$ cat src/rtl/ripple_counter_sequencer_if.sv
// Requester-side handshake between a run initiator and the ripple counter sequencer.
// The master drives the request; the slave (sequencer) reports progress and status.
interface ripple_counter_sequencer_if #(
    parameter int CW = 3
);
    logic          start;
    logic [CW-1:0] target;
    logic          busy;
    logic          done;
    logic          err;
    logic [CW-1:0] step;

    modport master (
        output start,
        output target,
        input  busy,
        input  done,
        input  err,
        input  step
    );

    modport slave (
        input  start,
        input  target,
        output busy,
        output done,
        output err,
        output step
    );
endinterface

$ cat src/rtl/ripple_counter_sequencer.sv
// Clears the ripple counter, ticks it up to the requested target, and after each
// settle window checks the returned count against the expected value (sticky error).
//
// state  | meaning
// IDLE   | waiting for start; counter clear released, no tick
// CLEAR  | counter clear asserted for one cycle
// SETTLE | down-counter holds while the ripple propagates
// CHECK  | compare returned count with expected step
// TICK   | one counter clock pulse, expected step advances
// DONE   | one-cycle completion pulse
// ERR    | mismatch seen; held until reset
module ripple_counter_sequencer #(
    parameter int CW     = 3,
    parameter int SETTLE = 2
) (
    input  logic                        Clk,
    input  logic                        Clr,
    ripple_counter_sequencer_if.slave   req,
    input  logic [CW-1:0]               count,
    output logic                        cnt_ClrN,
    output logic                        cnt_tick
);
    localparam logic [2:0] S_IDLE   = 3'd0;
    localparam logic [2:0] S_CLEAR  = 3'd1;
    localparam logic [2:0] S_SETTLE = 3'd2;
    localparam logic [2:0] S_CHECK  = 3'd3;
    localparam logic [2:0] S_TICK   = 3'd4;
    localparam logic [2:0] S_DONE   = 3'd5;
    localparam logic [2:0] S_ERR    = 3'd6;

    localparam int SW = (SETTLE > 1) ? $clog2(SETTLE) : 1;
    // The SETTLE state lasts load+1 cycles, so load one less than the window.
    localparam logic [SW-1:0] SETTLE_LOAD = SW'(SETTLE - 1);

    logic [2:0]    state_q, state_d;
    logic [SW-1:0] settle_q, settle_d;
    logic [CW-1:0] exp_q, exp_d;
    logic [CW-1:0] tgt_q, tgt_d;
    logic          clrn_q, tick_q, busy_q, done_q, err_q;
    logic          run_d;

    always_comb begin
        state_d  = state_q;
        settle_d = settle_q;
        exp_d    = exp_q;
        tgt_d    = tgt_q;
        case (state_q)
            S_IDLE: begin
                if (req.start) begin
                    tgt_d   = req.target;
                    exp_d   = '0;
                    state_d = S_CLEAR;
                end
            end
            S_CLEAR: begin
                settle_d = SETTLE_LOAD;
                state_d  = S_SETTLE;
            end
            S_SETTLE: begin
                if (settle_q == '0) begin
                    state_d = S_CHECK;
                end else begin
                    settle_d = settle_q - 1'b1;
                end
            end
            S_CHECK: begin
                if (count != exp_q) begin
                    state_d = S_ERR;
                end else if (exp_q == tgt_q) begin
                    state_d = S_DONE;
                end else begin
                    state_d = S_TICK;
                end
            end
            S_TICK: begin
                exp_d    = exp_q + 1'b1;
                settle_d = SETTLE_LOAD;
                state_d  = S_SETTLE;
            end
            S_DONE:  state_d = S_IDLE;
            S_ERR:   state_d = S_ERR;
            default: state_d = S_IDLE;
        endcase
    end

    assign run_d = (state_d == S_CLEAR) || (state_d == S_SETTLE) || (state_d == S_CHECK) ||
                   (state_d == S_TICK)  || (state_d == S_DONE);

    // Outputs are registered from the next state so they line up with the state itself.
    always_ff @(posedge Clk) begin
        if (Clr) begin
            state_q  <= S_IDLE;
            settle_q <= '0;
            exp_q    <= '0;
            tgt_q    <= '0;
            clrn_q   <= 1'b0;
            tick_q   <= 1'b0;
            busy_q   <= 1'b0;
            done_q   <= 1'b0;
            err_q    <= 1'b0;
        end else begin
            state_q  <= state_d;
            settle_q <= settle_d;
            exp_q    <= exp_d;
            tgt_q    <= tgt_d;
            clrn_q   <= (state_d != S_CLEAR);
            tick_q   <= (state_d == S_TICK);
            busy_q   <= run_d;
            done_q   <= (state_d == S_DONE);
            err_q    <= (state_d == S_ERR);
        end
    end

    assign cnt_ClrN = clrn_q;
    assign cnt_tick = tick_q;
    assign req.busy = busy_q;
    assign req.done = done_q;
    assign req.err  = err_q;
    assign req.step = exp_q;
endmodule

$ cat src/flat_wrapper.sv
// flat-port wrapper written by rule: the top's interface ports become plain ports
module ripple_counter_sequencer_flat 
#(
    parameter int CW     = 3,
    parameter int SETTLE = 2
)
  (Clk, Clr, count, cnt_ClrN, cnt_tick, req_start, req_target, req_busy, req_done, req_err, req_step);
  ripple_counter_sequencer_if #(.CW(CW)) req_i ();
  input  logic Clk;
  input  logic Clr;
  input  logic [CW-1:0] count;
  output logic cnt_ClrN;
  output logic cnt_tick;
  input wire logic [$bits(req_i.start)-1:0] req_start;
  input wire logic [$bits(req_i.target)-1:0] req_target;
  output wire logic [$bits(req_i.busy)-1:0] req_busy;
  output wire logic [$bits(req_i.done)-1:0] req_done;
  output wire logic [$bits(req_i.err)-1:0] req_err;
  output wire logic [$bits(req_i.step)-1:0] req_step;
  assign req_i.start = req_start;
  assign req_i.target = req_target;
  assign req_busy = req_i.busy;
  assign req_done = req_i.done;
  assign req_err = req_i.err;
  assign req_step = req_i.step;
  ripple_counter_sequencer #(.CW(CW), .SETTLE(SETTLE)) u_core (.Clk(Clk), .Clr(Clr), .req(req_i), .count(count), .cnt_ClrN(cnt_ClrN), .cnt_tick(cnt_tick));
endmodule
$ cat config.mk
export PLATFORM = asap7
export DESIGN_NAME = ripple_counter_sequencer_flat
export DESIGN_NICKNAME = d
export VERILOG_FILES = /design/src/rtl/ripple_counter_sequencer_if.sv /design/src/rtl/ripple_counter_sequencer.sv /design/src/flat_wrapper.sv
export SDC_FILE = /design/constraint.sdc
export NUM_CORES = 1
export LEC_CHECK = 0
export BUFFER_PORTS_ARGS = -buffer_cell BUFx4_ASAP7_75t_R
export CORE_MARGIN = 2
export CORE_UTILIZATION = 55
export CORNER = TC
export CTS_BUF_LIST = BUFx4_ASAP7_75t_R
export DETAILED_ROUTE_END_ITERATION = 10
export GPL_ROUTABILITY_DRIVEN = 1
export PLACE_DENSITY = 0.84
export SYNTH_ARGS = -nofsm -noshare
export SYNTH_HDL_FRONTEND = slang
export SYNTH_SLANG_ARGS = --single-unit
$ cat constraint.sdc
# times in ps, capacitances in fF
create_clock -name Clk -period 615 [get_ports Clk]
set_input_delay 61.5 -clock Clk [delete_from_list [all_inputs] [get_ports Clk]]
set_output_delay 61.5 -clock Clk [all_outputs]
set_load 2 [all_outputs]
$ cat asap7_excerpts/config.mk
# From asap7/config.mk (excerpt)
# The design's config.mk overrides what is set with ?=.
export DONT_USE_CELLS          = *x1p*_ASAP7* *xp*_ASAP7*
export DONT_USE_CELLS          += SDF* ICG*
export IO_PLACER_H             ?= M4
export IO_PLACER_V             ?= M5
export MIN_ROUTING_LAYER       ?= M2
export MIN_CLK_ROUTING_LAYER   ?= M4
export MAX_ROUTING_LAYER       ?= M7
$ cat asap7_excerpts/tech.lef
# From asap7/lef/asap7_tech_1x_201209.lef (excerpt)
LAYER M2
  TYPE ROUTING ;
  DIRECTION HORIZONTAL ;
  WIDTH 0.018 ;
  PITCH 0.045 0.036 ;
END M2
LAYER M3
  TYPE ROUTING ;
  DIRECTION VERTICAL ;
  PITCH 0.036 ;
  WIDTH 0.018 ;
END M3
LAYER M4
  TYPE ROUTING ;
  DIRECTION HORIZONTAL ;
  PITCH 0.048 ;
  WIDTH 0.024 ;
END M4
LAYER M5
  TYPE ROUTING ;
  DIRECTION VERTICAL ;
  PITCH 0.048 ;
  WIDTH 0.024 ;
END M5
LAYER M6
  TYPE ROUTING ;
  DIRECTION HORIZONTAL ;
  PITCH 0.064 ;
  WIDTH 0.032 ;
END M6
LAYER M7
  TYPE ROUTING ;
  DIRECTION VERTICAL ;
  PITCH 0.064 ;
  WIDTH 0.032 ;
  TYPE ROUTING ;
  DIRECTION VERTICAL ;
END M7
# From asap7/lef/asap7sc7p5t_28_R_1x_220121a.lef (excerpt)
SITE asap7sc7p5t
  CLASS CORE ;
  SIZE 0.054 BY 0.270 ;
END asap7sc7p5t
$ cat asap7_excerpts/setRC.tcl
# From asap7/setRC.tcl (excerpt)
# kohm/um and fF/um, for estimates until the routed wires are extracted.
set_layer_rc -layer M2 -resistance 4.62311E-02 -capacitance 1.84542E-01
set_layer_rc -layer M3 -resistance 3.63251E-02 -capacitance 1.53955E-01
set_layer_rc -layer M4 -resistance 2.03083E-02 -capacitance 1.89434E-01
set_layer_rc -layer M5 -resistance 1.93005E-02 -capacitance 1.71593E-01
set_layer_rc -layer M6 -resistance 1.18619E-02 -capacitance 1.76146E-01
set_layer_rc -layer M7 -resistance 1.25311E-02 -capacitance 1.47030E-01
set_wire_rc -signal -resistance 3.23151E-02 -capacitance 1.73323E-01
set_wire_rc -clock -resistance 5.13971E-02 -capacitance 1.44549E-01
$ cat asap7_excerpts/cells.lib
/* An excerpt, not the whole library; the values are those that the flow read. It holds, for a
   selection of cell families, the type with the most instances after synthesis of the first run.
   Some cells of the worst setup path after synthesis of the first run are included. Delay tables
   are given for some arcs of that path. Units and nominal conditions, the same in each file, are
   given once. Everything else is left out. */
/* asap7/lib/NLDM/asap7sc7p5t_INVBUF_RVT_TT_nldm_220122.lib.gz */
library (asap7sc7p5t_INVBUF_RVT_TT_nldm_211120) {
  delay_model : table_lookup;
  capacitive_load_unit (1,ff);
  leakage_power_unit : "1pW";
  time_unit : "1ps";
  voltage_unit : "1V";
  nom_temperature : 25;
  nom_voltage : 0.7;
  operating_conditions (PVT_0P7V_25C) {
    process : 1;
    temperature : 25;
    voltage : 0.7;
  }
  cell (INVx1_ASAP7_75t_R) {
    area : 0.04374;
    leakage_power () {
      value : 51.1588;
    }
    pin (Y) {
      direction : output;
      function : "!A";
    }
    pin (A) {
      direction : input;
      capacitance : 0.619928;
    }
  }
}
/* asap7/lib/NLDM/asap7sc7p5t_SEQ_RVT_TT_nldm_220123.lib */
library (asap7sc7p5t_SEQ_RVT_TT_nldm_220123) {
  lu_table_template (delay_template_7x7) {
    variable_1 : input_net_transition;
    variable_2 : total_output_net_capacitance;
  }
  cell (DFFHQNx1_ASAP7_75t_R) {
    area : 0.2916;
    leakage_power () {
      value : 229.737;
    }
    pin (QN) {
      direction : output;
      function : "IQN";
      timing () {
        related_pin : "CLK";
        timing_sense : non_unate;
        timing_type : rising_edge;
        cell_rise (delay_template_7x7) {
          index_1 ("5, 10, 20, 40, 80, 160, 320");
          index_2 ("0.72, 1.44, 2.88, 5.76, 11.52, 23.04, 46.08");
          values ( \
            "46.8856, 51.7585, 59.6949, 73.0025, 96.6372, 142.289, 233.065", \
            "48.6113, 53.4897, 61.4278, 74.7336, 98.3684, 144.016, 234.801", \
            "51.8696, 56.7494, 64.6866, 77.9935, 101.628, 147.28, 238.056", \
            "57.2704, 62.1524, 70.0953, 83.3979, 107.046, 152.682, 243.462", \
            "64.7174, 69.5804, 77.5282, 90.8352, 114.478, 160.117, 250.894", \
            "74.8327, 79.7006, 87.6505, 100.964, 124.6, 170.263, 261.046", \
            "88.0252, 92.9301, 100.866, 114.184, 137.832, 183.475, 274.383" \
          );
        }
      }
    }
    pin (CLK) {
      direction : input;
      capacitance : 0.474736;
    }
    pin (D) {
      direction : input;
      capacitance : 0.558822;
    }
    ff (IQN,IQNN) {
      clocked_on : "CLK";
      next_state : "!D";
    }
  }
}
/* asap7/lib/NLDM/asap7sc7p5t_SIMPLE_RVT_TT_nldm_211120.lib.gz */
library (asap7sc7p5t_SIMPLE_RVT_TT_nldm_211120) {
  lu_table_template (delay_template_7x7_x1) {
    variable_1 : input_net_transition;
    variable_2 : total_output_net_capacitance;
  }
  cell (AND3x2_ASAP7_75t_R) {
    area : 0.10206;
    pin (Y) {
      direction : output;
      function : "(A * B * C)";
      timing () {
        related_pin : "A";
        timing_sense : positive_unate;
        timing_type : combinational;
        cell_rise (delay_template_7x7_x1) {
          index_1 ("5, 10, 20, 40, 80, 160, 320");
          index_2 ("1.44, 2.88, 5.76, 11.52, 23.04, 46.08, 92.16");
          values ( \
            "26.8962, 31.1326, 38.1513, 50.4674, 73.7092, 119.483, 210.722", \
            "28.2226, 32.5626, 39.611, 51.8235, 75.1165, 120.817, 212.08", \
            "31.0709, 35.2807, 42.2934, 54.6271, 77.883, 123.658, 214.906", \
            "36.7671, 40.9843, 48.0089, 60.3513, 83.6053, 129.39, 220.644", \
            "45.1883, 49.5315, 56.6829, 69.2757, 92.564, 138.364, 229.634", \
            "56.9629, 61.4955, 68.6045, 81.1949, 104.723, 150.466, 242.074", \
            "72.672, 77.6638, 85.2566, 97.9025, 121.205, 167.017, 258.846" \
          );
        }
      }
    }
    pin (A) {
      direction : input;
      capacitance : 0.590458;
    }
    pin (B) {
      direction : input;
      capacitance : 0.550805;
    }
    pin (C) {
      direction : input;
      capacitance : 0.584114;
    }
  }
  cell (NAND2x1_ASAP7_75t_R) {
    area : 0.08748;
    leakage_power () {
      value : 91.2355;
    }
    pin (Y) {
      direction : output;
      function : "(!A) + (!B)";
    }
    pin (A) {
      direction : input;
      capacitance : 0.990183;
    }
    pin (B) {
      direction : input;
      capacitance : 0.990331;
    }
  }
  cell (NOR2x1_ASAP7_75t_R) {
    area : 0.08748;
    leakage_power () {
      value : 82.0628;
    }
    pin (Y) {
      direction : output;
      function : "(!A * !B)";
    }
    pin (A) {
      direction : input;
      capacitance : 1.00136;
    }
    pin (B) {
      direction : input;
      capacitance : 1.01718;
    }
  }
  cell (OR3x2_ASAP7_75t_R) {
    area : 0.10206;
    pin (Y) {
      direction : output;
      function : "(A) + (B) + (C)";
      timing () {
        related_pin : "C";
        timing_sense : positive_unate;
        timing_type : combinational;
        cell_rise (delay_template_7x7_x1) {
          index_1 ("5, 10, 20, 40, 80, 160, 320");
          index_2 ("1.44, 2.88, 5.76, 11.52, 23.04, 46.08, 92.16");
          values ( \
            "16.3867, 19.6712, 25.6765, 37.263, 60.1673, 105.817, 197.02", \
            "18.1398, 21.4145, 27.4305, 39.012, 61.9226, 107.574, 198.776", \
            "21.5218, 24.7699, 30.7631, 42.3513, 65.2673, 110.927, 202.133", \
            "26.9365, 30.2379, 36.2818, 47.8629, 70.8016, 116.472, 207.676", \
            "34.2082, 37.5848, 43.6969, 55.2306, 78.2795, 123.939, 215.152", \
            "43.6812, 47.3125, 53.4683, 65.0595, 87.989, 134.011, 224.988", \
            "55.4315, 59.5367, 66.0745, 77.8087, 100.523, 146.292, 237.382" \
          );
        }
      }
    }
    pin (A) {
      direction : input;
      capacitance : 0.59146;
    }
    pin (B) {
      direction : input;
      capacitance : 0.551112;
    }
    pin (C) {
      direction : input;
      capacitance : 0.58047;
    }
  }
}
# Word-level counts from Yosys, hierarchy flattened
# Cells that the tools add are included.
word_totals:
  register_bits: 15
  output_inout_bits: 8
  wordCells: 45
classes:
  addsub: 2
  n_eq_ne: 15
  muxes: 9
  n_reduce_logical: 10
ops:
  columns: ["op", "count"]
  rows:
  - ["3-bit == test (second input constant)", 5]
  - ["3-bit one-hot mux with 5 select lines", 1]
  - ["3-bit by 2-bit == test with 1-bit output (second input constant)", 4]
  - ["3-bit two-way mux", 4]
  - ["3-bit by 1-bit == test with 1-bit output (second input constant)", 2]
  - ["3-bit one-hot mux with 2 select lines", 1]
  - ["1-bit logical OR", 4]
  - ["2-bit AND reduction", 2]
  - ["2-bit nonzero test", 2]
  - ["3-bit by 1-bit adder with 3-bit output (second input constant)", 1]
  - ["3-bit == test", 1]
  - ["3-bit zero test", 1]
  - ["3-bit by 1-bit != test with 1-bit output (second input constant)", 1]
  - ["3-bit != test", 1]
  - ["1-bit two-way mux", 2]
  - ["2-bit != test (second input constant)", 1]
  - ["1-bit one-hot mux with 2 select lines", 1]
  - ["2-bit OR reduction", 1]
  - ["1-bit subtractor (second input constant)", 1]

# Longest topological paths before layout
# Gate-level depths: netlist of the first run.
logic_depth:
  ltp_word: 9
  mapped_depth: 5
  ltp_nobuf: 4

# Worst setup path after synthesis of the first run
# Ideal clock, no wire load.
synth_timing:
  path_type: "register to register"
  startpoint: "register u_core.exp_q[0] (netlist: u_core.req.step[0])"
  endpoint: "register u_core.tick_q (netlist: u_core.cnt_tick)"
  setup_time_ps: 20.1
  arrival_time_ps: 196.9
  path_slack_ps: 397.9
  stages_incl_launch_ff: 5
  path_buffers: 0
  path_cell_list: "DFFHQNx1 -> XOR2x1 -> AND5x2 -> OR3x2 -> AND3x2"
synth_via:
  elab_chain_len: 5
synth_lines:
  columns: ["element", "line", "rtl"]
  rows:
  - ["from (decl)", "ripple_counter_sequencer.sv:37", "logic [CW-1:0] exp_q, exp_d;"]
  - ["from (signal assigned)", "ripple_counter_sequencer.sv:104", "exp_q <= exp_d;"]
  - ["3-bit == test", "ripple_counter_sequencer.sv:69", "end else if (exp_q == tgt_q) begin"]
  - ["1-bit two-way mux", "ripple_counter_sequencer.sv:69", null]
  - ["3-bit two-way mux *", "ripple_counter_sequencer.sv:67", "if (count != exp_q) begin"]
  - ["3-bit one-hot mux with 5 select lines *", "ripple_counter_sequencer.sv:47", "case (state_q)"]
  - ["3-bit == test *", "ripple_counter_sequencer.sv:107", "tick_q <= (state_d == S_TICK);"]
  - ["to (signal assigned)", "ripple_counter_sequencer.sv:107", null]
  - ["to (decl)", "ripple_counter_sequencer.sv:39", "logic clrn_q, tick_q, busy_q, done_q, err_q;"]
# Mark *: on every way between the ends. The rest lies on a longest branch, timed or not.
# A chain may end at the register's enable or synchronous reset.

# Worst setup path in the final report of the first run
layout_timing:
  startpoint: "register u_core.exp_q[0] (netlist: u_core.req.step[0])"
  endpoint: "output port req_step[0]"
layout_lines:
  columns: ["element", "line", "rtl"]
  rows:
  - ["to (decl)", "flat_wrapper.sv:19", "output wire logic [$bits(req_i.step)-1:0] req_step;"]
# No word-level cell between the ends.

# The excerpt's cells in the synthesized netlist of the first run
synth_cells_by_type:
  columns: ["cell", "count", "total_area_um2"]
  rows:
  - ["DFFHQNx1", 15, 4.374]
  - ["INVx1", 13, 0.569]
  - ["NAND2x1", 6, 0.525]
  - ["NOR2x1", 6, 0.525]
  - ["AND3x2", 1, 0.102]
  - ["OR3x2", 1, 0.102]
  - ["other types (19)", 42, 5.088]
  - ["all cells", 84, 11.285]

# Cell delays on the worst setup path before layout of the first run
# Ideal clock, no wire load.
synth_path_start:
  path_type: "register to register"
  launch_clk_at_ps: 0.0
synth_arcs:
  columns: ["cell", "pins", "edges", "input_transition_ps", "fanout", "output_load_fF", "cell_delay_ps"]
  rows:
  - ["DFFHQNx1", "CLK -> QN", "rise -> rise", 0.0, 6, 5.21, 68.7]
  - ["XOR2x1", "A -> Y", "rise -> rise", 56.2, 1, 0.93, 30.3]
  - ["AND5x2", "E -> Y", "rise -> rise", 22.7, 4, 2.71, 46.2]
  - ["OR3x2", "C -> Y", "rise -> rise", 22.2, 3, 2.57, 24.7]
  - ["AND3x2", "A -> Y", "rise -> rise", 15.1, 1, 0.56, 27.1]
synth_capture:
  arrival_time_ps: 196.9
  required_ps: 594.9
  path_slack_ps: 397.9

==> impl_metrics.ini, run 1 <==
[grt]
use_m3 = 0.06082
first_global_vias = 721
grt_use_total = 0.03443
grt_overflow = 0
grt_pass1_wl_um = 306
grt-busiest-layer = M2
grt_max_degree = 13
use_m4 = 0.01921
use_m2 = 0.06327

[layout]
nNetsFinal = 109
final_cell_mix = 19 x BUFx4, 15 x DFFHQNx1, 13 x INVx1
fill_cells = 106
area_growth_pct = 20.67
diodes = 0
fin_cells = 131
mostFrequentLayoutCell = BUFx4
fin_area_um2 = 13.62
layout-drive-gt1-share = 0.4040

[timing]
final_hold_viol_count = 0
final_period_minus_worst_setup_slack_ps = 244.9
finClkSkew_ps = 2.544
rsz0062_at_grt = false
tightest_slew_ps = 104.2
tns_ps = 0
finalSetupViolations = 0
relSlewSlack = 0.6742
hold_ws_ps = 34.76
slew_viol_final = 0
post-route-period-util = 0.3981
fmax_mhz = 4084

[floorplanning]
rows = 16
io_pins = 17
fp.dieW_um = 8.529
core_um2 = 19.13
initial_core_util = 0.5899
dieHeight_um = 8.529
die_area_um2 = 72.74

[logic_synthesis]
yosysWarnings = 1
ys_seq_area_frac = 0.3876
synth.avg_cell_area_um2 = 0.1343
synth_top_area_frac = 0.3876
syn-num-nets = 93
synth_area_um2 = 11.29
yosys-top-cells-area = DFFHQNx1 39%, OA211x2 5.2%, INVx1 5.0%
yosysTopAreaCell = DFFHQNx1
synth_seq_cells = 15
ys_types = 25
synth_cells = 84

[setup_path]
cp_max_fo = 6
arrival_ps = 183
slowest_delay_ps = 79
required_ps = 554
startpoint_type = flop
critPathBufInv = 2
critPathKind = flop to output port
crit_path_top_delay_cell = DFFHQNx1
worst-r2r-setup-slack_ps = 392
endpoint_kind = output port
path_cells = INVx1 -> BUFx4
critical-path-top-delay-family = flip-flops

[outcome]
status = completed

[route]
wirelength_um = 183
via_count = 729
vias_per_cell = 5.565
antenna_left = 0
drc = 0
drt_first_iter_violations = 15
wire_per_inst_um = 1.397
drt_first_pass_iters = 2

[pwr]
ir_worst_vdd_v = 0.001718
total_leakage_power_nw = 11.64
power_density_nw_per_um2 = 5087

[clock_tree]
clockRootBuffer = BUFx4
cts_tree = done
clk_pin_slew_worst_paths_ps = 20
cts_max_path_buffers = 2
ctsHoldBuffers = 0
cts_max_level = 1
clk_latency_ps = 50
cts_resized = 0
cts.sinks = 15
numCtsBuffers = 3
postCtsSetupRepairBufs = 0

[job]
cap_violations = 0

[placement]
place_inst = 127
postPlaceCellArea_um2 = 13.25
routabilityCongestion = 0.5499
io_buffers = 16
dpl.hpwl_um = 151

[worst_hold_path]
hold_path.class = input pin to flop
## worst paths after layout
check                                         from            endpoint  cells past startpoint
worst min register to register     u_core.settle_q     u_core.settle_q                      1
worst max-delay path            u_core.req.step[0]         req_step[0]                      2
worst max register to register  u_core.req.step[0]     u_core.cnt_tick                      4
worst min-delay path                           Clr  u_core.req.step[2]                      2
## worst reg2reg max path, stage delays in order (launching register included)
cell and delay (ps):
DFFHQNx1 79, XOR2x1 33, AND5x2 47, OR3x2 26, AND3x2 28
## cells in the mapped netlist
library cell and instances:
DFFHQNx1 15, OR3x1 5, BUFx6f 3, AND2x2 3
INVx1 13, AND3x1 3, OR3x2 1, XOR2x2 1
AND5x2 1, BUFx3 1, OR2x2 2, OA211x2 5
XNOR2x2 3, AOI211x1 2, XOR2x1 2, AND3x2 1
OA21x2 3, AOI21x1 2, AO21x1 2, AND4x1 1
NOR2x1 6, XNOR2x1 1, NAND2x1 6, BUFx2 1
AOI22x1 1
## power breakdown
part / switching (W) / total [W] / leakage [nW] / internal (W)
combinational: 0.00000709 / 0.0000161 / 7.89 / 0.00000900
sequential: 0.00000252 / 0.0000345 / 3.34 / 0.0000320
clock: 0.00000943 / 0.0000187 / 0.409 / 0.00000923
total: 0.0000190 / 0.0000693 / 11.6 / 0.0000502
## area by class of cell
type	instances	area [µm²]	area share
clock inverters	1	0.05832	0.004283
flip-flops and latches	15	4.374	0.3212
inverters	13	0.5686	0.04176
repair buffers	16	1.633	0.1199
clock buffers	3	0.3062	0.02248
multi-input cells	51	5.745	0.4218
well taps	32	0.9331	0.06852
## metal layers
layer	vias to the layer above	wire (µm)
M7	-	0
M6	0	0
M5	0	15
M4	11	23
M3	38	79
M2	382	64
M1	298	-
## through the flow
stage                       util    power, W  worst slack, ps
after floorplan                -  0.00004928            397.9
after global placement    0.6928  0.00005149            380.3
after detailed placement  0.6928  0.00005174            379.3
after CTS                 0.7119  0.00006948            371.7
after global routing      0.7119  0.00007141            365.9
final                     0.7119  0.00006927            370.1
## cell families (layout without fill, tap and decap cells)
| family | Yosys count | count (layout) | share of synthesized area |
|---|---|---|---|
| and+or+nand+nor | 29 | 29 | 0.2468 |
| buffers and inverters | 18 | 33 | 0.1034 |
| DFF | 15 | 15 | 0.3876 |
| AOI/OAI and AO/OA | 15 | 15 | 0.1589 |
| xor gates and xnor gates | 7 | 7 | 0.1034 |
## registers in the layout, indices dropped and copies added (netlist names)
register         cells
u_core.cnt_ClrN      1
u_core.req.done      1
u_core.tgt_q         3
u_core.cnt_tick      1
u_core.req.busy      1
u_core.state_q       3
u_core.req.step      3
u_core.req.err       1
u_core.settle_q      1
Note: power is estimated with default switching activity, not from simulation.
==> run 2: changes to the inputs <==
CORE_UTILIZATION = 51   (was 55)
PLACE_DENSITY = 0.82   (was 0.84)
clock period = 210 ps   (was 615 ps; I/O delays follow)
==> run 2 against run 1 <==
  * Flip-flop and latch count stayed put
  * Critical endpoint is now req_step[1]
  * Highest routed layer unchanged
  * Clock skew shrank 0.35 ps
  * Clock-buffer cell count unchanged
==> impl_metrics.ini, run 2 (synthesis results as in run 1) <==
[route]
wirelength_um = 192
antenna_left = 0
drt_first_pass_iters = 2
drc = 0
wire_per_inst_um = 1.362
vias_per_cell = 5.326
via_count = 751
drt_first_iter_violations = 30

[setup_path]
endpoint_kind = output port
arrival_ps = 184
required_ps = 189
critPathKind = flop to output port
cp_max_fo = 4
startpoint_type = flop

[outcome]
status = completed

[placement]
routabilityCongestion = 0.5180
dpl.hpwl_um = 164
postPlaceCellArea_um2 = 14.01
io_buffers = 16
place_ws_ps = 2.299

[grt]
grt_pass1_wl_um = 328
grt_use_total = 0.03334
first_global_vias = 754
grt_overflow = 0
grt_max_degree = 10

[layout]
layout-drive-gt1-share = 0.4679
final_cell_mix = 18 x BUFx4, 15 x DFFHQNx1, 12 x INVx1
fin_area_um2 = 14.57
fill_cells = 112
mostFrequentLayoutCell = BUFx4
nNetsFinal = 119
area_growth_pct = 29.07
diodes = 0

[timing]
finClkSkew_ps = 2.197
fmax_mhz = 4871
tightest_slew_ps = 59.58
finalSetupViolations = 0
post-route-period-util = 0.9777
final_hold_viol_count = 0
final_period_minus_worst_setup_slack_ps = 205.3
rsz0062_at_grt = false
timing.final.ws_setup_ps = 4.688
slew_viol_final = 0
relSlewSlack = 0.8138

[floorplanning]
initial_core_util = 0.5625
rows = 16
die_area_um2 = 75.74
io_pins = 17
dieHeight_um = 8.703
core_um2 = 20.06
fp.dieW_um = 8.703

[job]
cap_violations = 0

[clock_tree]
cts_max_level = 1
cts_tree = done
clk_latency_ps = 50
clk_pin_slew_worst_paths_ps = 19
numCtsBuffers = 3
cts_max_path_buffers = 2
cts.sinks = 15
clockRootBuffer = BUFx4

[pwr]
total_leakage_power_nw = 13.60
power_density_nw_per_um2 = 14310
ir_worst_vdd_v = 0.005241

[worst_hold_path]
hold_path.class = input pin to flop
-- run 2: cell count changes in the layout (fill, tap and decap cells not counted) --
cell / previous run / this run
BUFx6f: 0 / 1
INVx1: 13 / 12
BUFx2: 0 / 1
INVx2: 1 / 2
BUFx4f: 0 / 1
BUFx4: 19 / 18
BUFx3: 0 / 8
-- run 2: power breakdown --
group | leakage, nW | switching [W] | internal, W
clock | 0.409 | 0.0000280 | 0.0000270
combinational | 9.84 | 0.0000240 | 0.0000304
sequential | 3.34 | 0.00000535 | 0.0000937
-- run 2: per-layer routing --
metal  global-route usage  up-vias  wire (µm)
M5                0.01724        0          9
M1                      -      317          -
M3                0.06515       41         94
M2                0.06131      381         67
M6                      0        0          0
M7                      0        -          0
M4                0.01969       12         20
-- run 2: metrics by stage --
step / setup TNS (ps) / util / hold slack, ps / total power (W) / instances
final: 0 / 0.7260 / 8.507 / 0.0002085 / 141
after global routing: 0 / 0.7260 / 9.358 / 0.0002133 / 141
after CTS: 0 / 0.7202 / 9.187 / 0.0002083 / 140
after detailed placement: 0 / 0.6984 / 49.44 / 0.0001564 / 135
after global placement: 0 / 0.6984 / 49.08 / 0.0001557 / 135
after floorplan: -2.245 / - / 40.40 / 0.0001443 / 84
-- run 2: timing repair --
| item | CTS | global route |
|---|---|---|
| setup buffers | 0 | 1 |
| resized for setup | 0 | 2 |
| hold buffers | 1 | 0 |
| setup endpoints to repair | 0 | 2 |
| endpoints found under the hold margin | 6 | 0 |
-- run 2: layout make-up --
cell class | count | area, µm² | share of cell area
Tap cell | 32 | 0.9331 | 0.06406
Timing Repair Buffer | 26 | 2.566 | 0.1762
Clock buffer | 3 | 0.3062 | 0.02102
Sequential cell | 15 | 4.374 | 0.3003
Clock inverter | 1 | 0.05832 | 0.004004
Multi-Input combinational cell | 51 | 5.745 | 0.3944
Inverter | 13 | 0.5832 | 0.04004
-- run 2: final timing paths --
check,startpoint,cells after the start,end,slack [ps]
setup / recovery,u_core.req.step[1],3,req_step[1],5
hold / removal,Clr,3,u_core.req.step[2],9
setup reg to reg,u_core.req.step[1],5,u_core.cnt_tick,5
hold reg to reg,u_core.settle_q,1,u_core.settle_q,61
-- run 2: worst max-delay path: stages, from the launching register on --
cell and delay [ps]:
DFFHQNx1 64, BUFx3 30, INVx1 13, BUFx4 27
==> run 3: changes to the inputs <==
SETUP_SLACK_MARGIN = 10.0   (was default)
==> run 3 against run 2 <==
  * Sequential power is 0.8% lower
  * Die area unchanged
  * Clock skew up 0.26 ps
  * Wire length grew 9.9%
  * Combinational power up 9.0%
  * Clock power barely moved
  * First-iteration DRC count is 70% lower
  * Hold slack improved by 0.91 ps
  * Largest power group unchanged
==> impl_metrics.ini, run 3 (synthesis results as in run 1) <==
[outcome]
status = completed

[layout]
area_growth_pct = 33.72
nNetsFinal = 125
layout-drive-gt1-share = 0.5043
final_cell_mix = 17 x BUFx4, 15 x BUFx3, 15 x DFFHQNx1
diodes = 0
mostFrequentLayoutCell = BUFx4
fin_cells = 147

[timing]
rsz0062_at_grt = true
finalSetupViolations = 0
tightest_slew_ps = 58.50
finClkSkew_ps = 2.457
final_period_minus_worst_setup_slack_ps = 202.9
tns_ps = 0
final_hold_viol_count = 0
slew_viol_final = 0
timing.final.ws_setup_ps = 7.089
relSlewSlack = 0.8172
fmax_mhz = 4928
post-route-period-util = 0.9662

[floorplanning]
die_area_um2 = 75.74
rows = 16
fp.dieW_um = 8.703
dieHeight_um = 8.703
initial_core_util = 0.5625
io_pins = 17
core_um2 = 20.06

[placement]
place_ws_ps = 0.7472
dpl.hpwl_um = 167.8
io_buffers = 16
routabilityCongestion = 0.5069
place_inst = 136

[route]
vias_per_cell = 5.422
wl_m4_um = 18
dr.max_layer_used = M5
drt_first_pass_iters = 2
drc = 0
wire_per_inst_um = 1.435
via_count = 797
wl_m3_um = 107
drt_first_iter_violations = 9
wirelength_um = 211
antenna_left = 0
wl_m2_um = 76

[setup_path]
required_ps = 249
cp_max_fo = 4
reg2reg_to = u_core.cnt_tick
endpoint_kind = flop
crit_start = u_core.req.step[1]
startpoint_type = flop
rr_worst_depth = 4
crit_path_top_delay_cell = DFFHQNx1
endpoint = u_core.cnt_tick
path_cells = XOR2x1 -> AND5x2 -> OR3x2 -> AND3x2
worst-r2r-setup-slack_ps = 7
r2r_start = u_core.req.step[1]
critPathKind = flop to flop
arrival_ps = 242
slowest_delay_ps = 66

[grt]
grt_use_total = 0.03645
grt_overflow = 0
first_global_vias = 783
grt_pass1_wl_um = 349
grt_max_degree = 11

[pwr]
power.internal_w = 0.0001540
power_w = 0.0002125
swShare = 0.2749
ir_worst_vdd_v = 0.006271
pwr-share-comb = 0.279
power_density_nw_per_um2 = 14080
switchingPower_w = 0.00005840
clock_power_share = 0.259
power_frac_seq = 0.463
total_leakage_power_nw = 14.65

[clock_tree]
clockRootBuffer = BUFx4
clk_latency_ps = 50
cts_max_level = 1
numCtsBuffers = 3
cts_tree = done
clk_pin_slew_worst_paths_ps = 19
cts.sinks = 15
cts_max_path_buffers = 2

[worst_hold_path]
hold_path.class = input pin to flop

[job]
cap_violations = 0
-- run 3: worst min path at each step --
stage             startpoint            endpoint  cells after the start
6_report       req_target[2]     u_core.tgt_q[2]                      2
5_1_grt        req_target[1]     u_core.tgt_q[1]                      2
4_1_cts        req_target[2]     u_core.tgt_q[2]                      2
3_5_place_dp             Clr  u_core.req.step[2]                      2
3_3_place_gp             Clr  u_core.req.step[2]                      2
2_1_floorplan  req_target[0]     u_core.tgt_q[0]                      1
-- run 3: per-stage QoR --
step | util | instance area (µm²) | hold WS (ps)
CTS | 0.7413 | 14.87 | 9.146
floorplan | - | 11.28 | 40.40
global route | 0.7522 | 15.09 | 7.795
global placement | 0.6999 | 14.04 | 48.73
detailed placement | 0.6999 | 14.04 | 49.29
finish | 0.7522 | 15.09 | 9.419
-- run 3: final cells by class --
type                    instances  area, µm²
multi-input cells              51      5.745
fillers                       109      4.972
flip-flops and latches         15      4.374
repair buffers                 32      3.076
well taps                      32     0.9331
inverters                      13     0.5978
clock buffers                   3     0.3062
clock inverters                 1    0.05832
-- run 3: metal layers --
layer  track usage  vias up
M5         0.01724        0
M4         0.01756       12
M2         0.06639      415
M1               -      328
M6               0        0
M3         0.07594       42
M7               0        -
-- run 3: what timing repair did --
item,4_1_cts,5_1_grt
setup buffers,4,2
endpoints found under the setup margin,5,11
pin swaps,4,1
hold buffers,1,0
endpoints found under the hold margin,6,0
gates resized for setup,3,2
-- run 3: power by group through the flow --
stage / Sequential [W] / Combinational [W] / Clock (W)
after detailed placement: 0.000102 / 0.0000557 / 0
after global placement: 0.000102 / 0.0000548 / 0
after CTS: 0.0000983 / 0.0000581 / 0.0000554
after global routing: 0.0000985 / 0.0000619 / 0.0000592
after floorplan: 0.000100 / 0.0000438 / 0
final: 0.0000983 / 0.0000593 / 0.0000549
-- run 3: worst max-delay path, delay by kind of cell, from the launching register on --
| kind | cells | cell delay [ps] |
|---|---|---|
| AND/OR/NAND/NOR | 3 | 98 |
| XOR/XNOR | 1 | 29 |
| flip-flops | 1 | 66 |
